--- config.mk ---
export PLATFORM = asap7
export DESIGN_NAME = rocketcpu_wb_master_arbiter
export DESIGN_NICKNAME = d
export VERILOG_FILES = /design/src/rtl/rocketcpu_wb_master_arbiter.sv
export SDC_FILE = /design/constraint.sdc
export NUM_CORES = 1
export LEC_CHECK = 0
export BUFFER_PORTS_ARGS = -buffer_cell BUFx2_ASAP7_75t_R
export CAP_MARGIN = 40
export CORE_ASPECT_RATIO = 1.75
export CORE_MARGIN = 1
export CORE_UTILIZATION = 29
export CORNER = BC
export DETAILED_ROUTE_END_ITERATION = 8
export PLACE_DENSITY = 0.84
export SLEW_MARGIN = 20
export SYNTH_ARGS = -nofsm -noshare
export SYNTH_HDL_FRONTEND = slang
export SYNTH_SLANG_ARGS = --single-unit
export TNS_END_PERCENT = 5
--- constraint.sdc ---
# times in ps, capacitances in fF
create_clock -name i_wb_clk -period 180 [get_ports i_wb_clk]
set_clock_uncertainty 10 [all_clocks]
set_input_delay 36 -clock i_wb_clk [delete_from_list [all_inputs] [get_ports i_wb_clk]]
set_output_delay 36 -clock i_wb_clk [all_outputs]
set_load 2 [all_outputs]
--- src/rtl/rocketcpu_wb_master_arbiter.sv ---
// Two-master round-robin Wishbone arbiter: one transaction per grant, an idle cycle between grants.
// Optional slave-ack watchdog enabled by defining ROCKETCPU_ARB_TIMEOUT_EN.
module rocketcpu_wb_master_arbiter #(
    parameter int unsigned TIMEOUT  = 255,
    parameter logic [31:0] TO_RDATA = 32'h0000_0000
) (
    input  logic        i_wb_clk,
    input  logic        i_rst_n,
    input  logic [31:0] i_m0_adr,
    input  logic [31:0] i_m0_dat,
    input  logic [3:0]  i_m0_sel,
    input  logic        i_m0_we,
    input  logic        i_m0_cyc,
    output logic [31:0] o_m0_rdt,
    output logic        o_m0_ack,
    input  logic [31:0] i_m1_adr,
    input  logic [31:0] i_m1_dat,
    input  logic [3:0]  i_m1_sel,
    input  logic        i_m1_we,
    input  logic        i_m1_cyc,
    output logic [31:0] o_m1_rdt,
    output logic        o_m1_ack,
    output logic [31:0] o_wb_adr,
    output logic [31:0] o_wb_dat,
    output logic [3:0]  o_wb_sel,
    output logic        o_wb_we,
    output logic        o_wb_cyc,
    input  logic [31:0] i_wb_rdt,
    input  logic        i_wb_ack,
    output logic [1:0]  o_grant,
    output logic        o_timeout
);

    typedef enum logic [1:0] {IDLE = 2'd0, GNT0 = 2'd1, GNT1 = 2'd2} state_t;

    localparam logic [15:0] TO_LAST = 16'(TIMEOUT - 1);

    state_t state_q, state_d;
    logic   last_q, last_d;  // 1'b1: master 1 held the most recent grant
    logic   gnt_cyc_s;
    logic   ack_s;
    logic   to_s;

    // Request line of whichever master currently owns the bus.
    always_comb begin
        case (state_q)
            GNT0:    gnt_cyc_s = i_m0_cyc;
            GNT1:    gnt_cyc_s = i_m1_cyc;
            default: gnt_cyc_s = 1'b0;
        endcase
        ack_s = i_wb_ack & gnt_cyc_s;
    end

`ifdef ROCKETCPU_ARB_TIMEOUT_EN
    logic [15:0] cnt_q, cnt_d;

    // Watchdog fires only while the owner still holds cyc; a real ack wins.
    always_comb begin
        to_s  = gnt_cyc_s & ~i_wb_ack & (cnt_q == TO_LAST);
        if (state_q == IDLE) begin
            cnt_d = 16'd0;
        end else if (!ack_s) begin
            cnt_d = cnt_q + 16'd1;
        end else begin
            cnt_d = cnt_q;
        end
    end

    // Watchdog counter register.
    always_ff @(posedge i_wb_clk or negedge i_rst_n) begin
        if (!i_rst_n) begin
            cnt_q <= 16'd0;
        end else begin
            cnt_q <= cnt_d;
        end
    end
`else
    logic unused_to_s;
    assign unused_to_s = ^TO_LAST;
    assign to_s        = 1'b0;
`endif

    // Arbitration and grant-release decisions.
    always_comb begin
        state_d = state_q;
        last_d  = last_q;
        case (state_q)
            IDLE: begin
                if (i_m0_cyc && i_m1_cyc) begin
                    state_d = last_q ? GNT0 : GNT1;
                end else if (i_m0_cyc) begin
                    state_d = GNT0;
                end else if (i_m1_cyc) begin
                    state_d = GNT1;
                end else begin
                    state_d = IDLE;
                end
            end
            GNT0: begin
                if (!i_m0_cyc || ack_s || to_s) begin
                    state_d = IDLE;
                    last_d  = 1'b0;
                end else begin
                    state_d = GNT0;
                end
            end
            GNT1: begin
                if (!i_m1_cyc || ack_s || to_s) begin
                    state_d = IDLE;
                    last_d  = 1'b1;
                end else begin
                    state_d = GNT1;
                end
            end
            default: begin
                state_d = IDLE;
                last_d  = 1'b1;
            end
        endcase
    end

    // FSM state and round-robin history.
    always_ff @(posedge i_wb_clk or negedge i_rst_n) begin
        if (!i_rst_n) begin
            state_q <= IDLE;
            last_q  <= 1'b1;
        end else begin
            state_q <= state_d;
            last_q  <= last_d;
        end
    end

    // Slave-side request mux and master-side response routing.
    always_comb begin
        o_wb_adr = 32'h0000_0000;
        o_wb_dat = 32'h0000_0000;
        o_wb_sel = 4'h0;
        o_wb_we  = 1'b0;
        o_m0_rdt = 32'h0000_0000;
        o_m1_rdt = 32'h0000_0000;
        o_m0_ack = 1'b0;
        o_m1_ack = 1'b0;
        case (state_q)
            GNT0: begin
                o_wb_adr = i_m0_adr;
                o_wb_dat = i_m0_dat;
                o_wb_sel = i_m0_sel;
                o_wb_we  = i_m0_we;
                o_m0_rdt = to_s ? TO_RDATA : i_wb_rdt;
                o_m0_ack = ack_s | to_s;
            end
            GNT1: begin
                o_wb_adr = i_m1_adr;
                o_wb_dat = i_m1_dat;
                o_wb_sel = i_m1_sel;
                o_wb_we  = i_m1_we;
                o_m1_rdt = to_s ? TO_RDATA : i_wb_rdt;
                o_m1_ack = ack_s | to_s;
            end
            default: begin
                o_wb_adr = 32'h0000_0000;
            end
        endcase
        o_wb_cyc  = gnt_cyc_s & ~to_s;
        o_grant   = {state_q == GNT1, state_q == GNT0};
        o_timeout = to_s;
    end

endmodule

==> out/qor_table.md, run 1 <==
| Quantity | This run |
|---|---|
| Count of buffers inserted at the top-level ports | 312 |
| Crit end category | output port |
| Count of final hold-check violations | 0 |
| Crit-path max FO | 19 |
| Summed area of non-filler cells in the final layout | 50.94 sq um |
| Root Buffer Master | BUFx4_ASAP7_75t_R |
| Area share of the leading cell type in the synthesized netlist | 46.20% |
| Inserted Diodes | 0 |
| Maximum clock frequency | 4548 MHz |
| Yosys top cell by area | AO22x2_ASAP7_75t_R |
| Ys async rst share | 100.0% |
| Die area | 113.8 sq um |
| Total chip power | 1.240 mW |
| Placement Rows | 41 |
| Crit-path cells | BUFx6f -> INVx6 -> AND2x4 -> BUFx12f -> AO22x2 -> BUFx3 |
| RSZ-0062 raised after global routing | yes |
| WL per Instance | 2.405 um |
| Number of vias after detailed routing | 3854 |
| Max transition margin | 88.81% |
| First drt pass iteration count | 4 |
| Slowest CP cell | DFFASRHQNx1_ASAP7_75t_R |
| Post-synthesis sequential element count | 3 |
| Violated checks | setup timing |
| Vertical die dimension | 13.38 um |
| Most used standard cell by instance count after synthesis | AO22x2_ASAP7_75t_R |
| Largest stage delay, worst path | 41 ps |
| Number of maximum-capacitance violations | 0 |
| Clock sink total | 3 |
| IO Pins | 314 |
| Final period utilization | 122.2% |
| Proportion of layout cells with a drive suffix above 1 | 84.06% |
| Detailed-route vias per instance | 6.532 |
| Beginning of the worst register-to-register path | state_q[0] |
| Part of the Yosys area used for sequential elements | 5.299% |
| Clock buffers created by TritonCTS | 3 |
| Leading post-synthesis cells by cell area | AO22x2_ASAP7_75t_R (46%), AND3x1_ASAP7_75t_R (27%), BUFx2_ASAP7_75t_R (6.8%) |
| Starting density of the core | 30.17% |
| Total number of H-tree levels | 1 |
| Via count of the first global-routing pass | 3740 |
| Slew @ Worst Pin | 35.81 ps |
| Number of design rule violations left after detail routing | 0 |
| Post-layout min period | 219.9 ps |
| NumNets Final | 684 |
| Hold path endpoint | state_q[0] |
| First-pass GRT wire length | 1996 um |
| Total grt overflow | 0 |
| Core box area | 71.14 sq um |
| Clk slew on worst S/H paths | 7 ps |
| Worst Reg2Reg Path Length in Cells | 6 |
| Slack of the worst reg-to-reg path | 8 ps |
| Post-synth top cells | AO22x2_ASAP7_75t_R (68), AND3x1_ASAP7_75t_R (67), BUFx2_ASAP7_75t_R (20) |
| Type of element launching the critical path | flip-flop |
| Int Power | 0.7273 mW |
| Proportion of power drawn by flip-flops and latches | 3.4% |
| Total instance count after detailed placement | 574 |
| Total routing resource utilization after global routing | 14.10% |
| WP data arrival | 174 ps |
| Synthesized area | 21.46 sq um |
| Number of unique standard cell types used by synthesis | 21 |
| Largest net degree at the start of global routing | 35 |
| Clock tree from TritonCTS | done |
| Result of the run | finished with violations |
| Endpoint of the most critical register-to-register path | state_q[0] |
| Area growth syn-to-layout | 137.4% |
| Switching part of the total | 41.34% |
| CP Data Required Time | 134 ps |
| CP Class | flip-flop to output port |
| HP Class | input pin to flip-flop |
| Final core utilization | 71.61% |
| Cell area after placement | 46.19 sq um |
| Count of synthesis-stage warnings from yosys | 1 |
| Placer's final routability congestion estimate | 0.6493 |
| Hold Path Stages | 2 |
| First DRT Iteration DRCs | 66 |
| Clock share of power | 4.9% |
| Number of instances in the synthesized netlist | 185 |
| Clk Latency, worst-skew pair | 33 ps |
| Count of final setup violators | 138 |
| Post-layout instance count excluding filler cells | 590 |
| Clk buf depth | 2 |
| Net switching power figure | 0.5125 mW |
| Worst vdd rail ir drop | 0.004649 V |
| Mean Syn Cell Area | 0.1160 sq um |
| Final HPWL from detailed placement | 1170 um |
| Antenna Violating Nets Remaining | 0 |
| Total power divided by cell area | 24340 nW/um^2 |
| Launch instance of the worst min-delay path | i_m0_cyc |
| Most instantiated flip-flop cell in the synthesis netlist | DFFASRHQNx1_ASAP7_75t_R |
| Reported leakage power | 34.51 nW |
| Comb power frac | 91.7% |
| Width of the chip | 8.503 um |
| Final hold slack | 7.960 ps |
| Worst-case setup margin in the final layout | -39.90 ps |
| Total wirelength of the detailed-routed design | 1419 um |
| Number of max-slew violations in the final report | 0 |
[routing by layer]
layer / wire [um] / up-vias / track usage [%]
M3: 587 / 459 / 26.43
M4: 303 / 153 / 10.61
M7: 0 / - / 0
M5: 136 / 0 / 7.920
M1: - / 1379 / -
M2: 392 / 1863 / 25.14
M6: 0 / 0 / 0
[how the worst max path moves through the flow]
stage,start,endpoint,slack (ps),depth (start not counted)
6_report,state_q[0],o_wb_dat[20],-40,6
5_1_grt,state_q[0],o_wb_adr[7],-43,6
4_1_cts,state_q[0],o_wb_cyc,-38,5
3_5_place_dp,state_q[1],o_wb_dat[6],-6,5
3_3_place_gp,state_q[1],o_wb_adr[8],-5,5
2_1_floorplan,state_q[0],o_m0_ack,8,5
[logic make-up after synthesis]
kind of cell    synth area share (%)
buf+inv                        14.40
flops                          5.299
other cells                   0.4076
compound gates                 49.93
simple gates                   29.96
[worst max-delay path, delay by kind of cell, from the launching register on]
kind | cells | cell delay (ps)
DFF | 1 | 41
and+or+nand+nor | 1 | 19
AOI/OAI and AO/OA | 1 | 21
buffers and inverters | 4 | 54
[sequential cells by signal (all words and copies together), names as in the netlist]
register  cells
last_q        1
state_q       2
[cell type report]
type                    count  area [sq um]
fillers                   375         20.19
inverters                   4        0.2916
tie cells                   4        0.1750
well taps                  82         2.391
repair buffers            344         29.09
multi-input cells         149         17.48
clock buffers               4        0.3791
flip-flops and latches      3         1.137
[metrics by stage]
stage	setup TNS [ps]	setup WS (ps)
after floorplan	0	8.098
after global placement	-212.9	-4.633
after detailed placement	-269.5	-6.001
after CTS	-4262	-38.36
after global routing	-4984	-43.27
final	-4493	-39.90
[power by group through the flow]
stage          clock (mW)  sequential, mW  combinational [mW]
2_1_floorplan           0          0.0430               0.585
3_3_place_gp            0          0.0433               0.946
3_5_place_dp            0          0.0435               0.954
4_1_cts            0.0614          0.0421                1.11
5_1_grt            0.0632          0.0425                1.17
6_report           0.0608          0.0423                1.14
[layout by cell type (no fill, tap or decap), types with 2 or more instances in the layout]
cell	synthesis	routed
BUFx2_ASAP7_75t_R	20	247
AO22x2_ASAP7_75t_R	68	69
AND3x1_ASAP7_75t_R	67	67
BUFx3_ASAP7_75t_R	1	61
BUFx6f_ASAP7_75t_R	7	27
BUFx12f_ASAP7_75t_R	1	5
BUFx4_ASAP7_75t_R	0	4
BUFx4f_ASAP7_75t_R	0	4
AND2x4_ASAP7_75t_R	2	3
DFFASRHQNx1_ASAP7_75t_R	3	3
TIEHIx1_ASAP7_75t_R	1	3
AO21x1_ASAP7_75t_R	2	2
INVx1_ASAP7_75t_R	2	2
OA211x2_ASAP7_75t_R	2	2
[what timing repair did]
action                                  CTS  global route
cloned                                    7             1
endpoints found under the hold margin     3             0
pin swaps                                39            26
hold buffers                              2             0
setup buffers                             1             1
resized for setup                       100            22
endpoints found under the setup margin  138           138
(Power assumes the default switching activity.)
==> run 2: changes to the inputs <==
Settings changed: CTS_CLUSTER_DIAMETER set to 25, REMOVE_ABC_BUFFERS set to 1.
==> out/qor_table.md, run 2 (same netlist as run 1, synthesis figures left out) <==
| Quantity | This run | Change |
|---|---|---|
| Clk buf depth | 2 | unchanged |
| Worst vdd rail ir drop | 0.005361 V | +15% |
| Total grt overflow | 0 | unchanged |
| Slack of the worst reg-to-reg path | 12 ps | +4 ps |
| Int Power | 0.7628 mW | +4.9% |
| First DRT Iteration DRCs | 56 | -15% |
| Reported leakage power | 35.59 nW | +3.1% |
| M3 usage in global routing | 28.69% | +2.3 points |
| Final core utilization | 72.80% | +1.2 points |
| Number of design rule violations left after detail routing | 0 | unchanged |
| Area growth syn-to-layout | 141.3% |  |
| Total number of H-tree levels | 1 | unchanged |
| Total routing resource utilization after global routing | 15.72% | +1.6 points |
| Crit path from | state_q[0] |  |
| Total power divided by cell area | 25190 nW/um^2 | +3.5% |
| Max reg flops | 2 | unchanged |
| Worst-case setup margin in the final layout | -42.05 ps | -2.153 ps |
| Detailed-route vias per instance | 6.725 | +3.0% |
| Final hold slack | 8.171 ps | +0.2114 ps |
| Crit end category | output port |  |
| Core box area | 71.14 sq um | unchanged |
| Violated checks | setup timing |  |
| Net switching power figure | 0.5417 mW | +5.7% |
| Die area | 113.8 sq um | unchanged |
| Final HPWL from detailed placement | 1232 um | +5.3% |
| HP Class | input pin to async pin |  |
| Post-layout min period | 222.1 ps | +2.153 ps |
| Width of the chip | 8.503 um | unchanged |
| Count of buffers inserted at the top-level ports | 312 | unchanged |
| Final period utilization | 123.4% | +1.2 points |
| Maximum clock frequency | 4503 MHz | -0.97% |
| Starting density of the core | 30.17% | unchanged |
| Clock share of power | 4.6% | -0.3 points |
| Clock tree from TritonCTS | done |  |
| Inserted Diodes | 0 | unchanged |
| Count of final setup violators | 138 | unchanged |
| Root Buffer Master | BUFx4_ASAP7_75t_R |  |
| Count of filler cells inserted in the layout | 352 | -6.1% |
| Total wirelength of the detailed-routed design | 1612 um | +14% |
| Crit-path max FO | 12 | -7 |
| Comb power frac | 92.1% | +0.4 points |
| Gr busiest metal | M3 |  |
| CP Class | flip-flop to output port |  |
| Grt M4 use | 16.14% | +5.5 points |
| Switching part of the total | 41.53% | +0.19 points |
| Leading cell type in the layout, fill and taps excluded | BUFx2_ASAP7_75t_R |  |
| First-pass GRT wire length | 2143 um | +7.4% |
| Number of maximum-capacitance violations | 0 | unchanged |
| Top Registers | state_q: 2 flops, last_q: 1 flops |  |
| Crit path to | o_wb_sel[0] |  |
| RSZ-0062 raised after global routing | yes |  |
| Via count of the first global-routing pass | 3712 | -0.75% |
| Storage cell area | 1.137 sq um | unchanged |
| Endpoint of the most critical register-to-register path | state_q[0] |  |
| Commonest cells after routing, fill and taps aside | BUFx2_ASAP7_75t_R (252), AO22x2_ASAP7_75t_R (69), AND3x1_ASAP7_75t_R (67), BUFx3_ASAP7_75t_R (49), BUFx6f_ASAP7_75t_R (34) |  |
| Largest net degree at the start of global routing | 35 | unchanged |
| WP data arrival | 176 ps | +2 ps |
| Post-layout instance count excluding filler cells | 590 | unchanged |
| Clk Latency, worst-skew pair | 33 ps | about the same |
| First drt pass iteration count | 4 | unchanged |
| Proportion of power drawn by flip-flops and latches | 3.4% | about the same |
| Clk slew on worst S/H paths | 7 ps | about the same |
| Vertical die dimension | 13.38 um | unchanged |
| IO Pins | 314 | unchanged |
| Largest register by flop count | state_q |  |
| Total instance count after detailed placement | 570 | -0.70% |
| Number of max-slew violations in the final report | 0 | unchanged |
| Total chip power | 1.305 mW | +5.2% |
| Placement Rows | 41 | unchanged |
| Antenna Violating Nets Remaining | 0 | unchanged |
| Number of vias after detailed routing | 3968 | +3.0% |
| Placer's final routability congestion estimate | 0.6272 | -3.4% |
| Result of the run | finished with violations |  |
| Clock buffers created by TritonCTS | 3 | unchanged |
| Worst Reg2Reg Path Length in Cells | 6 | unchanged |
| NumNets Final | 684 | unchanged |
| Beginning of the worst register-to-register path | state_q[0] |  |
| Max transition margin | 87.20% | -1.6 points |
| WL per Instance | 2.732 um | +14% |
| Type of element launching the critical path | flip-flop |  |
| Multi-input logic area | 17.36 sq um | -0.67% |
| CP Data Required Time | 134 ps | about the same |
| Count of final hold-check violations | 0 | unchanged |
| Slew @ Worst Pin | 40.97 ps | +5.156 ps |
| M2 GRT Util | 28.10% | +3.0 points |
| Summed area of non-filler cells in the final layout | 51.79 sq um | +1.7% |
| Clock sink total | 3 | unchanged |
| Cell area after placement | 45.90 sq um | -0.63% |
| Proportion of layout cells with a drive suffix above 1 | 84.06% | unchanged |
run 2: power by group through the flow:
| stage | clock (mW) | sequential [mW] | combinational [mW] |
|---|---|---|---|
| finish | 0.0595 | 0.0442 | 1.20 |
| global route | 0.0611 | 0.0446 | 1.23 |
| CTS | 0.0601 | 0.0438 | 1.15 |
| detailed placement | 0 | 0.0469 | 0.950 |
| global placement | 0 | 0.0464 | 0.945 |
| floorplan | 0 | 0.0782 | 0.468 |
run 2: worst min path at each step:
stage	cells past startpoint	slack [ps]	end	from
global placement	1	22	state_q[1]	i_rst_n
global route	3	9	last_q	i_rst_n
finish	3	8	last_q	i_rst_n
detailed placement	1	23	state_q[1]	i_rst_n
floorplan	0	0.2	last_q	i_rst_n
CTS	2	8	state_q[0]	i_m0_cyc
run 2: metal layers:
metal | share of wire (%) | wire length, um
M7 | 0 | 0
M6 | 0 | 0
M5 | 5.8 | 94
M4 | 25 | 400
M3 | 41 | 659
M2 | 28 | 458
run 2: cell type report:
type                       instances  area share (%)
multi-input combinational        148           33.53
tie                                4          0.3378
clock buffer                       4          0.7320
tap                               82           4.617
sequential                         3           2.196
timing repair buffer             345           58.08
inverter                           4          0.5068
run 2: critical path, stage by stage (launching register included):
cell	delay, ps
DFFASRHQNx1_ASAP7_75t_R	45
BUFx6f_ASAP7_75t_R	18
INVx6_ASAP7_75t_R	7
AND2x6_ASAP7_75t_R	20
BUFx12f_ASAP7_75t_R	15
AO22x2_ASAP7_75t_R	19
BUFx3_ASAP7_75t_R	14
run 2: what timing repair did:
item | CTS | global route
setup endpoints to repair | 138 | 138
pin swaps | 22 | 22
resized for setup | 101 | 24
endpoints found under the hold margin | 3 | 0
cloned | 7 | 2
hold buffers | 3 | 0
setup buffers | 3 | 1
run 2: per-stage QoR:
| stage | setup slack [ps] | setup TNS (ps) |
|---|---|---|
| 2_1_floorplan | -139.8 | -13936 |
| 3_3_place_gp | -8.148 | -480.6 |
| 3_5_place_dp | -9.911 | -636.9 |
| 4_1_cts | -38.63 | -4587 |
| 5_1_grt | -44.23 | -5327 |
| 6_report | -42.05 | -4987 |
==> run 3: changes to the inputs <==
Settings changed: GPL_TIMING_DRIVEN set to 0.
==> out/qor_table.md, run 3 (same netlist as run 1, synthesis figures left out) <==
| Quantity | This run | Change |
|---|---|---|
| Proportion of layout cells with a drive suffix above 1 | 84.57% | +0.52 points |
| Number of design rule violations left after detail routing | 0 | unchanged |
| Total negative setup slack | -5321 ps | -333.7 ps |
| Detailed-route vias per instance | 7.252 | +7.8% |
| Antenna Violating Nets Remaining | 0 | unchanged |
| Crit path from | state_q[1] |  |
| First drt pass iteration count | 4 | unchanged |
| Starting density of the core | 30.17% | unchanged |
| Via count of the first global-routing pass | 4023 | +8.4% |
| NumNets Final | 701 | +2.5% |
| Clk Latency, worst-skew pair | 33 ps | about the same |
| Core box area | 71.14 sq um | unchanged |
| Number of max-slew violations in the final report | 0 | unchanged |
| Clock sink total | 3 | unchanged |
| Clk slew on worst S/H paths | 8 ps | about the same |
| Total power divided by cell area | 26010 nW/um^2 | +3.2% |
| Total wirelength of the detailed-routed design | 1913 um | +19% |
| Clk buf depth | 2 | unchanged |
| Total chip power | 1.412 mW | +8.2% |
| Result of the run | finished with violations |  |
| Root Buffer Master | BUFx4_ASAP7_75t_R |  |
| Number of vias after detailed routing | 4402 | +11% |
| Count of final setup violators | 138 | unchanged |
| Clock buffers created by TritonCTS | 3 | unchanged |
| Vertical die dimension | 13.38 um | unchanged |
| Largest register by flop count | state_q |  |
| Clock tree from TritonCTS | done |  |
| Top Registers | state_q: 2 flops, last_q: 1 flops |  |
| First DRT Iteration DRCs | 72 | +29% |
| Commonest cells after routing, fill and taps aside | BUFx2_ASAP7_75t_R (222), BUFx3_ASAP7_75t_R (75), AO22x2_ASAP7_75t_R (69), AND3x1_ASAP7_75t_R (67), BUFx6f_ASAP7_75t_R (30) |  |
| Placement Rows | 41 | unchanged |
| Slew @ Worst Pin | 35.73 ps | -5.236 ps |
| IO Pins | 314 | unchanged |
| Summed area of non-filler cells in the final layout | 54.28 sq um | +4.8% |
| Inserted Diodes | 0 | unchanged |
| Count of final hold-check violations | 0 | unchanged |
| First-pass GRT wire length | 2486 um | +16% |
| Total grt overflow | 0 | unchanged |
| Crit-path max FO | 7 | -5 |
| Max reg flops | 2 | unchanged |
| Die area | 113.8 sq um | unchanged |
| HP Class | input pin to async pin |  |
| Worst vdd rail ir drop | 0.005760 V | +7.4% |
| Largest net degree at the start of global routing | 26 | -26% |
| Final hold slack | 8.928 ps | +0.7568 ps |
| Total routing resource utilization after global routing | 18.65% | +2.9 points |
| Area growth syn-to-layout | 152.9% |  |
| RSZ-0062 raised after global routing | yes |  |
| Maximum clock frequency | 4478 MHz | -0.57% |
| WL per Instance | 3.152 um | +15% |
| Total number of H-tree levels | 1 | unchanged |
| Final period utilization | 124.1% | +0.71 points |
| Width of the chip | 8.503 um | unchanged |
| Violated checks | setup timing |  |
| Count of buffers inserted at the top-level ports | 312 | unchanged |
| Type of element launching the critical path | flip-flop |  |
| CP Data Required Time | 134 ps | about the same |
| Beginning of the worst register-to-register path | state_q[0] |  |
| Leading cell type in the layout, fill and taps excluded | BUFx2_ASAP7_75t_R |  |
| Final HPWL from detailed placement | 1181 um | -4.1% |
| CP Class | flip-flop to output port |  |
| Crit end category | output port |  |
| Pre-CTS WS | -133.3 ps | -123.4 ps |
| Cell area after placement | 44.32 sq um | -3.4% |
| Max transition margin | 88.83% | +1.6 points |
| Number of maximum-capacitance violations | 0 | unchanged |
| Reported leakage power | 39.39 nW | +11% |
| WP data arrival | 177 ps | about the same |
| Post-layout min period | 223.3 ps | +1.276 ps |
| Worst-case setup margin in the final layout | -43.33 ps | -1.276 ps |
| Placer's final routability congestion estimate | 0.6142 | -2.1% |
[run 3: report_power, final]
part	internal (mW)	leakage (nW)	switching, mW
Sequential	0.0343	0.342	0.0123
Combinational	0.706	38.8	0.599
Clock	0.0465	0.272	0.0134
Total	0.786	39.4	0.625
[run 3: area by class of cell]
cell class | count | area, sq um
Timing Repair Buffer | 331 | 28.26
Multi-Input combinational cell | 170 | 20.51
Fill cell | 341 | 16.85
Tap cell | 82 | 2.391
Sequential cell | 3 | 1.137
Timing Repair inverter | 9 | 1.006
Inverter | 4 | 0.4228
Clock buffer | 4 | 0.3791
Tie cell | 4 | 0.1750
[run 3: stage by stage]
step | cells | util [%]
global route | 607 | 76.31
floorplan | 158 | -
global placement | 552 | 61.65
CTS | 599 | 73.79
finish | 607 | 76.31
detailed placement | 554 | 62.31
[run 3: path summary, 6_finish.rpt]
check / slack, ps / cells past startpoint / end
worst max-delay path: -43 / 5 / o_m1_ack
worst min-delay path: 9 / 3 / last_q
worst max register to register: 11 / 5 / last_q
worst min register to register: 39 / 1 / last_q
max in group asynchronous: 126 / 4 / state_q[0]
min in group i_wb_clk: 11 / 2 / state_q[0]
[run 3: critical path, cell delays in order (launching register included)]
cell,delay (ps)
DFFASRHQNx1_ASAP7_75t_R,50
BUFx6f_ASAP7_75t_R,24
INVx5_ASAP7_75t_R,13
AND2x4_ASAP7_75t_R,19
AND3x1_ASAP7_75t_R,19
BUFx2_ASAP7_75t_R,16
[run 3: timing repair]
action	in CTS	in global routing
gates resized for setup	146	31
setup buffers	11	1
pin swaps	38	27
hold endpoints to repair	3	0
setup endpoints to repair	141	138
hold buffers	3	0
cloned	27	7
[run 3: layer usage]
metal	routed length, um	share of wire (%)	up-vias	GRT usage (%)
M7	0	0	-	0
M4	468	24	149	17.54
M3	811	42	685	35.07
M5	160	8.4	4	9.252
M2	473	25	2128	31.07
M6	0	0	2	0
M1	-	-	1434	-
